===== src/rtl/aes_encrypt_sequencer.sv =====
// -----------------------------------------------------------------------------
// aes_encrypt_sequencer
//
// Sits between a 32-bit valid/ready word stream and a 128-bit Encrypt core.
// It collects four plaintext words into one block and pulses enc_enable for a
// single cycle. After a fixed ENC_LATENCY it captures the ciphertext and
// streams it back out as four 32-bit words. Only one block is in flight at a
// time. The key sits in a local register that is loaded with key_load.
//
// Bit order: the [0:127] numbering used by the Encrypt core maps onto [127:0]
// here, so bit 0 (the MSB) is bit 127. Word n occupies bits [127-32n -: 32],
// which means word 0 is the most significant word.
//
// Ports
//   clk            : single clock, all state on posedge
//   reset          : asynchronous, active-low, clears all state
//   key_load/key   : load key_reg (honoured only while collecting)
//   in_valid/in_ready/in_data    : plaintext word stream, word 0 first
//   out_valid/out_ready/out_data : ciphertext word stream, word 0 first
//   enc_enable     : one-cycle launch pulse to Encrypt (registered)
//   enc_plaintext  : assembled plaintext block (pt_reg)
//   enc_key        : current key (key_reg)
//   enc_ciphertext : result from Encrypt, sampled ENC_LATENCY edges later
//   busy           : high whenever not collecting
//   blocks_done    : completed-block counter, wraps
// -----------------------------------------------------------------------------
module aes_encrypt_sequencer #(
  parameter int unsigned ENC_LATENCY = 12  // legal range 1..255
) (
  input  logic         clk,
  input  logic         reset,
  input  logic         key_load,
  input  logic [127:0] key,
  input  logic         in_valid,
  output logic         in_ready,
  input  logic [31:0]  in_data,
  output logic         out_valid,
  input  logic         out_ready,
  output logic [31:0]  out_data,
  output logic         enc_enable,
  output logic [127:0] enc_plaintext,
  output logic [127:0] enc_key,
  input  logic [127:0] enc_ciphertext,
  output logic         busy,
  output logic [15:0]  blocks_done
);

  typedef enum logic [1:0] {
    ST_COLLECT = 2'd0,
    ST_LAUNCH  = 2'd1,
    ST_WAIT    = 2'd2,
    ST_DRAIN   = 2'd3
  } state_e;

  localparam logic [7:0] LAT_LOAD = 8'(ENC_LATENCY - 1);

  state_e       state_q, state_d;
  logic         key_loaded_q, key_loaded_d;
  logic [1:0]   word_idx_q, word_idx_d;
  logic [127:0] pt_q, pt_d;
  logic [127:0] ct_q, ct_d;
  logic [127:0] key_q, key_d;
  logic [7:0]   lat_cnt_q, lat_cnt_d;
  logic [15:0]  blocks_q, blocks_d;
  logic         enc_enable_q;

  // Handshakes are judged on registered readiness only, so neither ready
  // signal has a combinational path from the opposite side's valid.
  logic in_fire, out_fire;
  assign in_fire  = in_valid  & in_ready;
  assign out_fire = out_valid & out_ready;

  always_comb begin
    // NOTE: every signal driven here gets a default first; a path that left
    // one unassigned would infer a latch instead of combinational logic.
    state_d      = state_q;
    key_loaded_d = key_loaded_q;
    word_idx_d   = word_idx_q;
    pt_d         = pt_q;
    ct_d         = ct_q;
    key_d        = key_q;
    lat_cnt_d    = lat_cnt_q;
    blocks_d     = blocks_q;

    unique case (state_q)
      ST_COLLECT: begin
        // The key is taken before the word write, so a key_load on the same
        // edge as the 4th word applies to that block.
        if (key_load) begin
          key_d        = key;
          key_loaded_d = 1'b1;
        end
        if (in_fire) begin
          // Word n sits at the MSB end minus 32n; ~idx equals 3-idx.
          pt_d[{~word_idx_q, 5'd0} +: 32] = in_data;
          if (word_idx_q == 2'd3) begin
            word_idx_d = 2'd0;
            state_d    = ST_LAUNCH;
          end else begin
            word_idx_d = word_idx_q + 2'd1;
          end
        end
      end

      ST_LAUNCH: begin
        lat_cnt_d = LAT_LOAD;
        state_d   = ST_WAIT;
      end

      ST_WAIT: begin
        if (lat_cnt_q == 8'd0) begin
          ct_d    = enc_ciphertext;
          state_d = ST_DRAIN;
        end else begin
          lat_cnt_d = lat_cnt_q - 8'd1;
        end
      end

      ST_DRAIN: begin
        if (out_fire) begin
          if (word_idx_q == 2'd3) begin
            word_idx_d = 2'd0;
            blocks_d   = blocks_q + 16'd1;
            state_d    = ST_COLLECT;
          end else begin
            word_idx_d = word_idx_q + 2'd1;
          end
        end
      end

      default: state_d = ST_COLLECT;
    endcase
  end

  always_ff @(posedge clk or negedge reset) begin
    if (!reset) begin
      // NOTE: the data registers are reset as well as the control state, so a
      // reset leaves no stale plaintext, key or ciphertext on the outputs.
      state_q      <= ST_COLLECT;
      key_loaded_q <= 1'b0;
      word_idx_q   <= 2'd0;
      pt_q         <= '0;
      ct_q         <= '0;
      key_q        <= '0;
      lat_cnt_q    <= 8'd0;
      blocks_q     <= 16'd0;
      enc_enable_q <= 1'b0;
    end else begin
      // NOTE: non-blocking assignments, so every register updates from the
      // values present before the edge regardless of statement order.
      state_q      <= state_d;
      key_loaded_q <= key_loaded_d;
      word_idx_q   <= word_idx_d;
      pt_q         <= pt_d;
      ct_q         <= ct_d;
      key_q        <= key_d;
      lat_cnt_q    <= lat_cnt_d;
      blocks_q     <= blocks_d;
      // The registered launch pulse is high exactly while state_q is LAUNCH.
      enc_enable_q <= (state_d == ST_LAUNCH);
    end
  end

  assign in_ready      = (state_q == ST_COLLECT) & key_loaded_q;
  assign out_valid     = (state_q == ST_DRAIN);
  assign out_data      = out_valid ? ct_q[{~word_idx_q, 5'd0} +: 32] : 32'd0;
  assign busy          = (state_q != ST_COLLECT);
  assign enc_enable    = enc_enable_q;
  assign enc_plaintext = pt_q;
  assign enc_key       = key_q;
  assign blocks_done   = blocks_q;

endmodule

===== config.mk =====
export PLATFORM = asap7
export DESIGN_NAME = aes_encrypt_sequencer
export DESIGN_NICKNAME = d
export VERILOG_FILES = /design/src/rtl/aes_encrypt_sequencer.sv
export SDC_FILE = /design/constraint.sdc
export NUM_CORES = 1
export LEC_CHECK = 0
export BUFFER_PORTS_ARGS = -buffer_cell BUFx2_ASAP7_75t_R
export CAP_MARGIN = 30
export CORE_ASPECT_RATIO = 2
export CORE_MARGIN = 1
export CORE_UTILIZATION = 45
export CORNER = BC
export DETAILED_ROUTE_END_ITERATION = 6
export MAX_ROUTING_LAYER = M5
export PLACE_DENSITY = 0.7
export SLEW_MARGIN = 40
export SYNTH_ARGS = -nofsm -noshare
export SYNTH_HDL_FRONTEND = slang
export SYNTH_SLANG_ARGS = --single-unit

===== constraint.sdc =====
# times in ps, capacitances in fF
create_clock -name clk -period 450 [get_ports clk]
set_input_delay 22.5 -clock clk [delete_from_list [all_inputs] [get_ports clk]]
set_output_delay 22.5 -clock clk [all_outputs]
set_load 2 [all_outputs]

===== asap7_excerpts/config.mk =====
# Excerpt of asap7/config.mk
# A value set with ?= is a default, which the design's own settings replace.
export DONT_USE_CELLS          = *x1p*_ASAP7* *xp*_ASAP7*
export DONT_USE_CELLS          += SDF* ICG*
export MIN_ROUTING_LAYER       ?= M2
export MIN_CLK_ROUTING_LAYER   ?= M4
export MAX_ROUTING_LAYER       ?= M7

===== asap7_excerpts/tech.lef =====
# Excerpt of asap7/lef/asap7_tech_1x_201209.lef
LAYER M1
  TYPE ROUTING ;
  DIRECTION VERTICAL ;
  PITCH 0.036 ;
  WIDTH 0.018 ;
END M1
LAYER M2
  TYPE ROUTING ;
  DIRECTION HORIZONTAL ;
  WIDTH 0.018 ;
  PITCH 0.045 0.036 ;
END M2
LAYER M3
  TYPE ROUTING ;
  DIRECTION VERTICAL ;
  PITCH 0.036 ;
  WIDTH 0.018 ;
END M3
LAYER M4
  TYPE ROUTING ;
  DIRECTION HORIZONTAL ;
  PITCH 0.048 ;
  WIDTH 0.024 ;
END M4
LAYER M5
  TYPE ROUTING ;
  DIRECTION VERTICAL ;
  PITCH 0.048 ;
  WIDTH 0.024 ;
END M5
LAYER M6
  TYPE ROUTING ;
  DIRECTION HORIZONTAL ;
  PITCH 0.064 ;
  WIDTH 0.032 ;
END M6
LAYER M7
  TYPE ROUTING ;
  DIRECTION VERTICAL ;
  PITCH 0.064 ;
  WIDTH 0.032 ;
  TYPE ROUTING ;
  DIRECTION VERTICAL ;
END M7
# Excerpt of asap7/lef/asap7sc7p5t_28_R_1x_220121a.lef
SITE asap7sc7p5t
  CLASS CORE ;
  SIZE 0.054 BY 0.270 ;
END asap7sc7p5t

===== asap7_excerpts/setRC.tcl =====
# Excerpt of asap7/setRC.tcl
# Resistance in kohm and capacitance in fF, per um of wire. Final timing uses extracted values instead.
set_layer_rc -layer M2 -resistance 4.62311E-02 -capacitance 1.84542E-01
set_layer_rc -layer M3 -resistance 3.63251E-02 -capacitance 1.53955E-01
set_layer_rc -layer M4 -resistance 2.03083E-02 -capacitance 1.89434E-01
set_layer_rc -layer M5 -resistance 1.93005E-02 -capacitance 1.71593E-01
set_layer_rc -layer M6 -resistance 1.18619E-02 -capacitance 1.76146E-01
set_layer_rc -layer M7 -resistance 1.25311E-02 -capacitance 1.47030E-01
set_wire_rc -signal -resistance 3.23151E-02 -capacitance 1.73323E-01
set_wire_rc -clock -resistance 5.13971E-02 -capacitance 1.44549E-01

===== asap7_excerpts/cells.lib =====
/* An excerpt, not the whole library; the values are those that the flow read. Cells: for some kinds
   of gate, the type with the most total area after synthesis. It also covers part of the worst
   setup path after synthesis. Delay tables are given for some arcs of that path, cut to the rows
   and columns near its slews and loads. Of an arc's conditions, only those that set its delay on
   the path are kept. Further tables are examples, with their first few index points only. Units and
   nominal conditions, the same in each file, are given once. Everything else is left out. */
/* asap7/lib/NLDM/asap7sc7p5t_AO_RVT_FF_nldm_211120.lib.gz */
library (asap7sc7p5t_AO_RVT_FF_nldm_211120) {
  delay_model : table_lookup;
  capacitive_load_unit (1,ff);
  leakage_power_unit : "1pW";
  time_unit : "1ps";
  voltage_unit : "1V";
  input_threshold_pct_fall : 50;
  input_threshold_pct_rise : 50;
  nom_temperature : 0;
  nom_voltage : 0.77;
  output_threshold_pct_fall : 50;
  output_threshold_pct_rise : 50;
  slew_lower_threshold_pct_fall : 10;
  slew_lower_threshold_pct_rise : 10;
  slew_upper_threshold_pct_fall : 90;
  slew_upper_threshold_pct_rise : 90;
  operating_conditions (PVT_0P77V_0C) {
    process : 1;
    temperature : 0;
    voltage : 0.77;
  }
  power_lut_template (power_template_7x7_x1) {
    variable_1 : input_transition_time;
    variable_2 : total_output_net_capacitance;
  }
  cell (AO21x1_ASAP7_75t_R) {
    area : 0.08748;
    leakage_power () {
      value : 82.0151;
    }
    pin (Y) {
      direction : output;
      function : "(A1 * A2) + (B)";
      max_capacitance : 46.08;
      internal_power () {
        related_pin : "B";
        when : "(!A1 * !A2)";
        rise_power (power_template_7x7_x1) {
          index_1 ("5, 10, 20");
          index_2 ("0.72, 1.44, 2.88");
          values ( \
            "0.124563, 0.130423, 0.135505", \
            "0.118582, 0.123404, 0.128664", \
            "0.11508, 0.119451, 0.125006" \
          );
        }
      }
    }
    pin (A1) {
      direction : input;
      capacitance : 0.620008;
    }
    pin (A2) {
      direction : input;
      capacitance : 0.634173;
    }
    pin (B) {
      direction : input;
      capacitance : 0.634463;
    }
  }
}
/* asap7/lib/NLDM/asap7sc7p5t_INVBUF_RVT_FF_nldm_220122.lib.gz */
library (asap7sc7p5t_INVBUF_RVT_FF_nldm_211120) {
  lu_table_template (delay_template_7x7_x1) {
    variable_1 : input_net_transition;
    variable_2 : total_output_net_capacitance;
  }
  cell (BUFx6f_ASAP7_75t_R) {
    area : 0.1458;
    pin (Y) {
      direction : output;
      function : "A";
      max_capacitance : 184.32;
      timing () {
        related_pin : "A";
        timing_sense : positive_unate;
        timing_type : combinational;
        cell_rise (delay_template_7x7_x1) {
          index_1 ("10, 20, 40");
          index_2 ("2.88, 5.76, 11.52");
          values ( \
            "12.7552, 14.4453, 17.3573", \
            "15.2904, 17.0001, 19.9247", \
            "18.7636, 20.5212, 23.5191" \
          );
        }
      }
    }
    pin (A) {
      direction : input;
      capacitance : 1.33316;
    }
  }
  cell (INVx1_ASAP7_75t_R) {
    area : 0.04374;
    leakage_power () {
      value : 32.6162;
    }
    pin (Y) {
      direction : output;
      function : "!A";
      max_capacitance : 46.08;
    }
    pin (A) {
      direction : input;
      capacitance : 0.683716;
    }
  }
}
/* asap7/lib/NLDM/asap7sc7p5t_OA_RVT_FF_nldm_211120.lib.gz */
library (asap7sc7p5t_OA_RVT_FF_nldm_211120) {
  lu_table_template (delay_template_7x7_x1) {
    variable_1 : input_net_transition;
    variable_2 : total_output_net_capacitance;
  }
  cell (OA21x2_ASAP7_75t_R) {
    area : 0.10206;
    pin (Y) {
      direction : output;
      function : "(A1 * B) + (A2 * B)";
      max_capacitance : 92.16;
      timing () {
        related_pin : "B";
        timing_sense : positive_unate;
        timing_type : combinational;
        when : "(A1 * !A2)";
        cell_rise (delay_template_7x7_x1) {
          index_1 ("5, 10");
          index_2 ("1.44, 2.88");
          values ( \
            "16.2206, 18.7715", \
            "17.1387, 19.688" \
          );
        }
      }
    }
    pin (A1) {
      direction : input;
      capacitance : 0.618357;
    }
    pin (A2) {
      direction : input;
      capacitance : 0.64849;
    }
    pin (B) {
      direction : input;
      capacitance : 0.636321;
    }
  }
}
/* asap7/lib/NLDM/asap7sc7p5t_SIMPLE_RVT_FF_nldm_211120.lib.gz */
library (asap7sc7p5t_SIMPLE_RVT_FF_nldm_250407) {
  lu_table_template (delay_template_7x7) {
    variable_1 : input_net_transition;
    variable_2 : total_output_net_capacitance;
  }
  cell (AND4x2_ASAP7_75t_R) {
    area : 0.11664;
    pin (Y) {
      direction : output;
      function : "(A * B * C * D)";
      max_capacitance : 92.16;
      timing () {
        related_pin : "B";
        timing_sense : positive_unate;
        timing_type : combinational;
        cell_rise (delay_template_7x7) {
          index_1 ("20, 40");
          index_2 ("1.44, 2.88, 5.76");
          values ( \
            "28.0405, 31.3066, 36.6259", \
            "31.7898, 35.1173, 40.4947" \
          );
        }
      }
    }
    pin (A) {
      direction : input;
      capacitance : 0.656848;
    }
    pin (B) {
      direction : input;
      capacitance : 0.613642;
    }
    pin (C) {
      direction : input;
      capacitance : 0.611367;
    }
    pin (D) {
      direction : input;
      capacitance : 0.629098;
    }
  }
  cell (NOR2x1_ASAP7_75t_R) {
    area : 0.08748;
    cell_leakage_power : 45.8729;
    leakage_power () {
      value : 45.8729;
    }
    pin (Y) {
      direction : output;
      function : "(!A * !B)";
      max_capacitance : 46.08;
    }
    pin (A) {
      direction : input;
      capacitance : 1.08944;
    }
    pin (B) {
      direction : input;
      capacitance : 1.10419;
    }
  }
}
/* asap7/lib/NLDM/asap7sc7p5t_SEQ_RVT_FF_nldm_220123.lib */
library (asap7sc7p5t_SEQ_RVT_FF_nldm_220123) {
  lu_table_template (delay_template_7x7) {
    variable_1 : input_net_transition;
    variable_2 : total_output_net_capacitance;
  }
  power_lut_template (passive_power_template_7x1) {
    variable_1 : input_transition_time;
  }
  cell (DFFASRHQNx1_ASAP7_75t_R) {
    area : 0.37908;
    leakage_power () {
      value : 190.671;
    }
    pin (QN) {
      direction : output;
      function : "IQN";
      max_capacitance : 46.08;
      timing () {
        related_pin : "CLK";
        timing_sense : non_unate;
        timing_type : rising_edge;
        cell_rise (delay_template_7x7) {
          index_1 ("5, 10, 20");
          index_2 ("2.88, 5.76");
          values ( \
            "46.3054, 55.9834", \
            "47.8334, 57.5094", \
            "50.5411, 60.2201" \
          );
        }
      }
    }
    pin (CLK) {
      direction : input;
      capacitance : 0.503152;
      internal_power () {
        when : "(!D * !RESETN * !SETN * !QN)";
        rise_power (passive_power_template_7x1) {
          index_1 ("5, 10");
          values ( \
            "0.3345, 0.32966" \
          );
        }
      }
    }
    pin (D) {
      direction : input;
      capacitance : 0.623429;
    }
    pin (RESETN) {
      direction : input;
      capacitance : 0.802909;
    }
    pin (SETN) {
      direction : input;
      capacitance : 1.16446;
    }
    ff (IQN,IQNN) {
      clear : "!SETN";
      clocked_on : "CLK";
      next_state : "!D";
      preset : "!RESETN";
    }
  }
}

Use of the excerpt's cells after synthesis
{"cell": "DFFASRHQNx1", "count": 414, "area_um2": 156.939}
{"cell": "AO21x1", "count": 263, "area_um2": 23.007}
{"cell": "NOR2x1", "count": 229, "area_um2": 20.033}
{"cell": "INVx1", "count": 414, "area_um2": 18.108}
{"cell": "OA21x2", "count": 165, "area_um2": 16.840}
{"cell": "BUFx6f", "count": 12, "area_um2": 1.750}
{"cell": "AND4x2", "count": 1, "area_um2": 0.117}
{"cell": "other types (23)", "count": 470, "area_um2": 44.352}
{"cell": "total", "count": 1968, "area_um2": 281.146}

Worst setup path after synthesis, arc by arc
Ideal clock, no wire load.
{"block": "synth_path_start", "path_kind": "reg-to-reg", "launch_clock_arrival_ps": 0.0}
{"cell": "DFFASRHQNx1", "pins": "CLK to QN", "edges": "rise to rise", "input_slew_ps": 0.0, "load_fF": 4.90, "cell_delay_ps": 51.6}
{"cell": "AND4x2", "pins": "B to Y", "edges": "rise to rise", "input_slew_ps": 38.9, "load_fF": 4.66, "cell_delay_ps": 38.2}
{"cell": "AND5x2", "pins": "D to Y", "edges": "rise to rise", "input_slew_ps": 22.3, "load_fF": 4.80, "cell_delay_ps": 37.1}
{"cell": "BUFx6f", "pins": "A to Y", "edges": "rise to rise", "input_slew_ps": 22.4, "load_fF": 11.08, "cell_delay_ps": 20.1}
{"cell": "BUFx6f", "pins": "A to Y", "edges": "rise to rise", "input_slew_ps": 14.8, "load_fF": 5.72, "cell_delay_ps": 15.6}
{"cell": "OR2x2", "pins": "B to Y", "edges": "rise to rise", "input_slew_ps": 9.3, "load_fF": 0.64, "cell_delay_ps": 13.5}
{"cell": "OA21x2", "pins": "B to Y", "edges": "rise to rise", "input_slew_ps": 5.7, "load_fF": 0.62, "cell_delay_ps": 14.9}
{"block": "synth_path_end", "arrival_ps": 191.0, "t_required_ps": 435.4, "slack_ps": 244.3}

==> flow_summary.yaml <==
run_status:
  status: "finished with violations"
  violations: "hold timing"
critical_path:
  crit_family: "flip-flops"
  worstSetupStartpointType: "flip-flop"
  critPathKind: "flip-flop to output pin"
  cp-end-kind: "output pin"
  crit_chain: "NOR2x1 > BUFx3 > OA21x2 > BUFx2"
  cp_max_fo: 22
  crit_slowest_cell: "DFFASRHQNx1"
  rrSetupSlack_ps: 124
  r2r_cells: 6
  max_stage_delay_ps: 85
  cp.arrival_ps: 329
  reg2reg_from: "state_q[1]$_DFF_PN0_"
  cp.required_ps: 428
  crit_buf_inv: 2
  reg2reg_to: "ct_q[85]$_DFFE_PN0P_"
global_routing:
  gr-total-overflow: 0
  grt_max_degree: 130
  grt_pass1_vias: 22600
  grt_pass1_wl_um: 11900
  track_usage_pct: 16.1
timing:
  relSlewSlack_pct: 29.9
  min_period_ps: 352
  setup_viol: 0
  setup_tns_ps: 0
  hold_viol_final: 3
  report.final.slew_viol_count: 0
  post-route-period-util_pct: 78.1
  whs_ps: -0.383
  tightest_slew_ps: 224
  rsz0062_at_grt: "no"
  finalClockSkew_ps: 6.58
  max_clock_freq_mhz: 2840
cts:
  clockBufferDepth: 3
  cts.sinks: 414
  hold_buffers: 640
  cts_setup_buffers: 0
  cts-resized-gates: 0
  cts_buffers: 20
  cts.clk_slew.worst_paths_ps: 27
  ctsRootBufferMaster: "BUFx8"
  cts_tree: "done"
  ctsHtreeMaxLevel: 1
  insertion_delay_ps: 70
yosys:
  yosysTopAreaCellShare_pct: 55.8
  avgSynthCellArea_sq_um: 0.143
  synthFlopType: "DFFASRHQNx1"
  synth-seq-area-share_pct: 55.8
  synth_area_sq_um: 281
  ys_async_sr_fraction_pct: 100
  synth_cell_types: 30
  synthTopCellsByCount: "DFFASRHQNx1 (414), INVx1 (414), AO21x1 (263)"
  ys_top_cells_by_area: "DFFASRHQNx1 (56%), AO21x1 (8.2%), NOR2x1 (7.1%)"
  ys_ff_latch: 414
  synth.largest_area_cell: "DFFASRHQNx1"
  syn_inst: 1968
  ys.warnings.count: 1
cells_and_area:
  fillers: 2381
  areaGrowthSynthToFinish_pct: 56.4
  layout-drive-gt1-share_pct: 55.0
  num-nets-final: 4381
  design_area_sq_um: 440
  ff_latch_area_sq_um: 157
  n_antenna_cell: 0
  multiInputGateArea_sq_um: 96.8
power:
  irDropWorstVdd_mv: 6.63
  power.leakage_uw: 0.221
  p_per_area_nw_per_um2: 18900
die:
  io_pins: 601
  start_util_pct: 45.5
  dieArea_sq_um: 735
  rows: 130
  core-area_sq_um: 618
  fp.dieH_um: 37.3
  die_w_um: 19.7
run:
  max_cap_violations: 0
hold_path:
  hp-class: "input port to asynchronous set/reset pin"
routing:
  antenna_left: 0
  drt_first_pass_iters: 4
  wl_per_cell_um: 2.11
  vias: 27200
  drt_iter0_markers: 848
  routed_wirelength_um: 9210
  drcViolationCount: 0
  via_per_inst: 6.23
placed_design:
  place_area_sq_um: 345
  dpl.hpwl_um: 5190
  io_buffers: 600
  place_congestion: 0.647
[cells by family after synthesis]
family                    count (synthesis)  share of synthesized area, %
AOI/OAI and AO/OA                       501                          17.2
xor gates and xnor gates                 17                         0.980
buffers and inverters                   530                          9.96
DFF                                     414                          55.8
other                                     1                        0.0156
and+or+nand+nor                         505                          16.0
[sequential cells by signal, summed over array words and instances, names as in the netlist]
signal / flops
word_idx_q: 2
ct_q: 128
state_q: 2
enc_plaintext: 128
enc_enable: 1
key_loaded_q: 1
lat_cnt_q: 8
enc_key: 128
blocks_done: 16
[report_power, final]
group / leakage, uW / switching [uW] / internal [uW]
clock: 0.00764 / 491 / 454
sequential: 0.0494 / 512 / 2420
combinational: 0.164 / 1900 / 2520
total: 0.221 / 2900 / 5390
[layer usage]
metal,vias to the layer above,GRT usage [%],routed length (um)
M2,14200,27.2,2760
M7,-,-,0
M4,318,4.13,1380
M5,0,3.06,355
M3,2752,26.1,4710
M1,9856,-,-
M6,0,-,0
[final cells by class]
class                   instances  area share [%]
flip-flops and latches        414            35.7
well taps                     260            1.72
multi-input cells            1023            22.0
tie cells                     414            4.12
repair buffers               1799            30.4
inverters                     416            4.15
clock buffers                  27            1.62
clock inverters                 9           0.279
[how the worst max path moves through the flow]
stage / startpoint / to / slack [ps] / depth (start not counted)
6_report: state_q[0]$_DFF_PN0_ / out_data[16] / 98 / 4
5_1_grt: state_q[0]$_DFF_PN0_ / out_data[19] / 85 / 4
4_1_cts: state_q[0]$_DFF_PN0_ / out_data[18] / 102 / 4
3_5_place_dp: state_q[0]$_DFF_PN0_ / enc_plaintext[8]$_DFFE_PN0P_ / 157 / 6
3_3_place_gp: state_q[0]$_DFF_PN0_ / enc_plaintext[3]$_DFFE_PN0P_ / 163 / 6
2_1_floorplan: lat_cnt_q[1]$_DFFE_PN0P_ / ct_q[18]$_DFFE_PN0P_ / 244 / 6
[tightest hold or removal path, stage by stage]
cell,delay (ps)
BUFx2,10
BUFx2,11
BUFx2,12
BUFx8,15
BUFx2,12
BUFx2,18
[cells in the final DEF (no fill, tap or decap), types with 5 or more instances in the layout]
cell type	netlist	layout
TIEHIx1	1	414
AND2x2	35	35
BUFx2	81	1772
OR5x1	5	5
OAI21x1	5	5
INVx1	414	414
XNOR2x2	15	15
BUFx6f	12	9
BUFx3	11	14
OA211x2	64	64
OR4x1	10	9
NOR2x1	229	229
OR2x2	131	131
BUFx16f	0	24
DFFASRHQNx1	414	414
OR3x1	10	10
AO21x1	263	263
NAND2x1	68	68
OA21x2	165	165
BUFx8	0	6
AND4x1	5	5
[stage by stage]
| step | setup WS [ps] | util (%) | power [uW] | hold slack (ps) | instances |
|---|---|---|---|---|---|
| after global routing | 85.4 | 71.1 | 8500 | -2.20 | 4362 |
| after floorplan | 244 | - | 5510 | 5.60 | 2381 |
| after CTS | 102 | 64.8 | 7850 | -38.7 | 3830 |
| after detailed placement | 157 | 55.9 | 6400 | 19.4 | 3154 |
| after global placement | 163 | 55.7 | 6350 | 36.0 | 3150 |
| final | 98.4 | 71.1 | 8290 | -0.383 | 4362 |
Power figures use the tool's default switching activity.
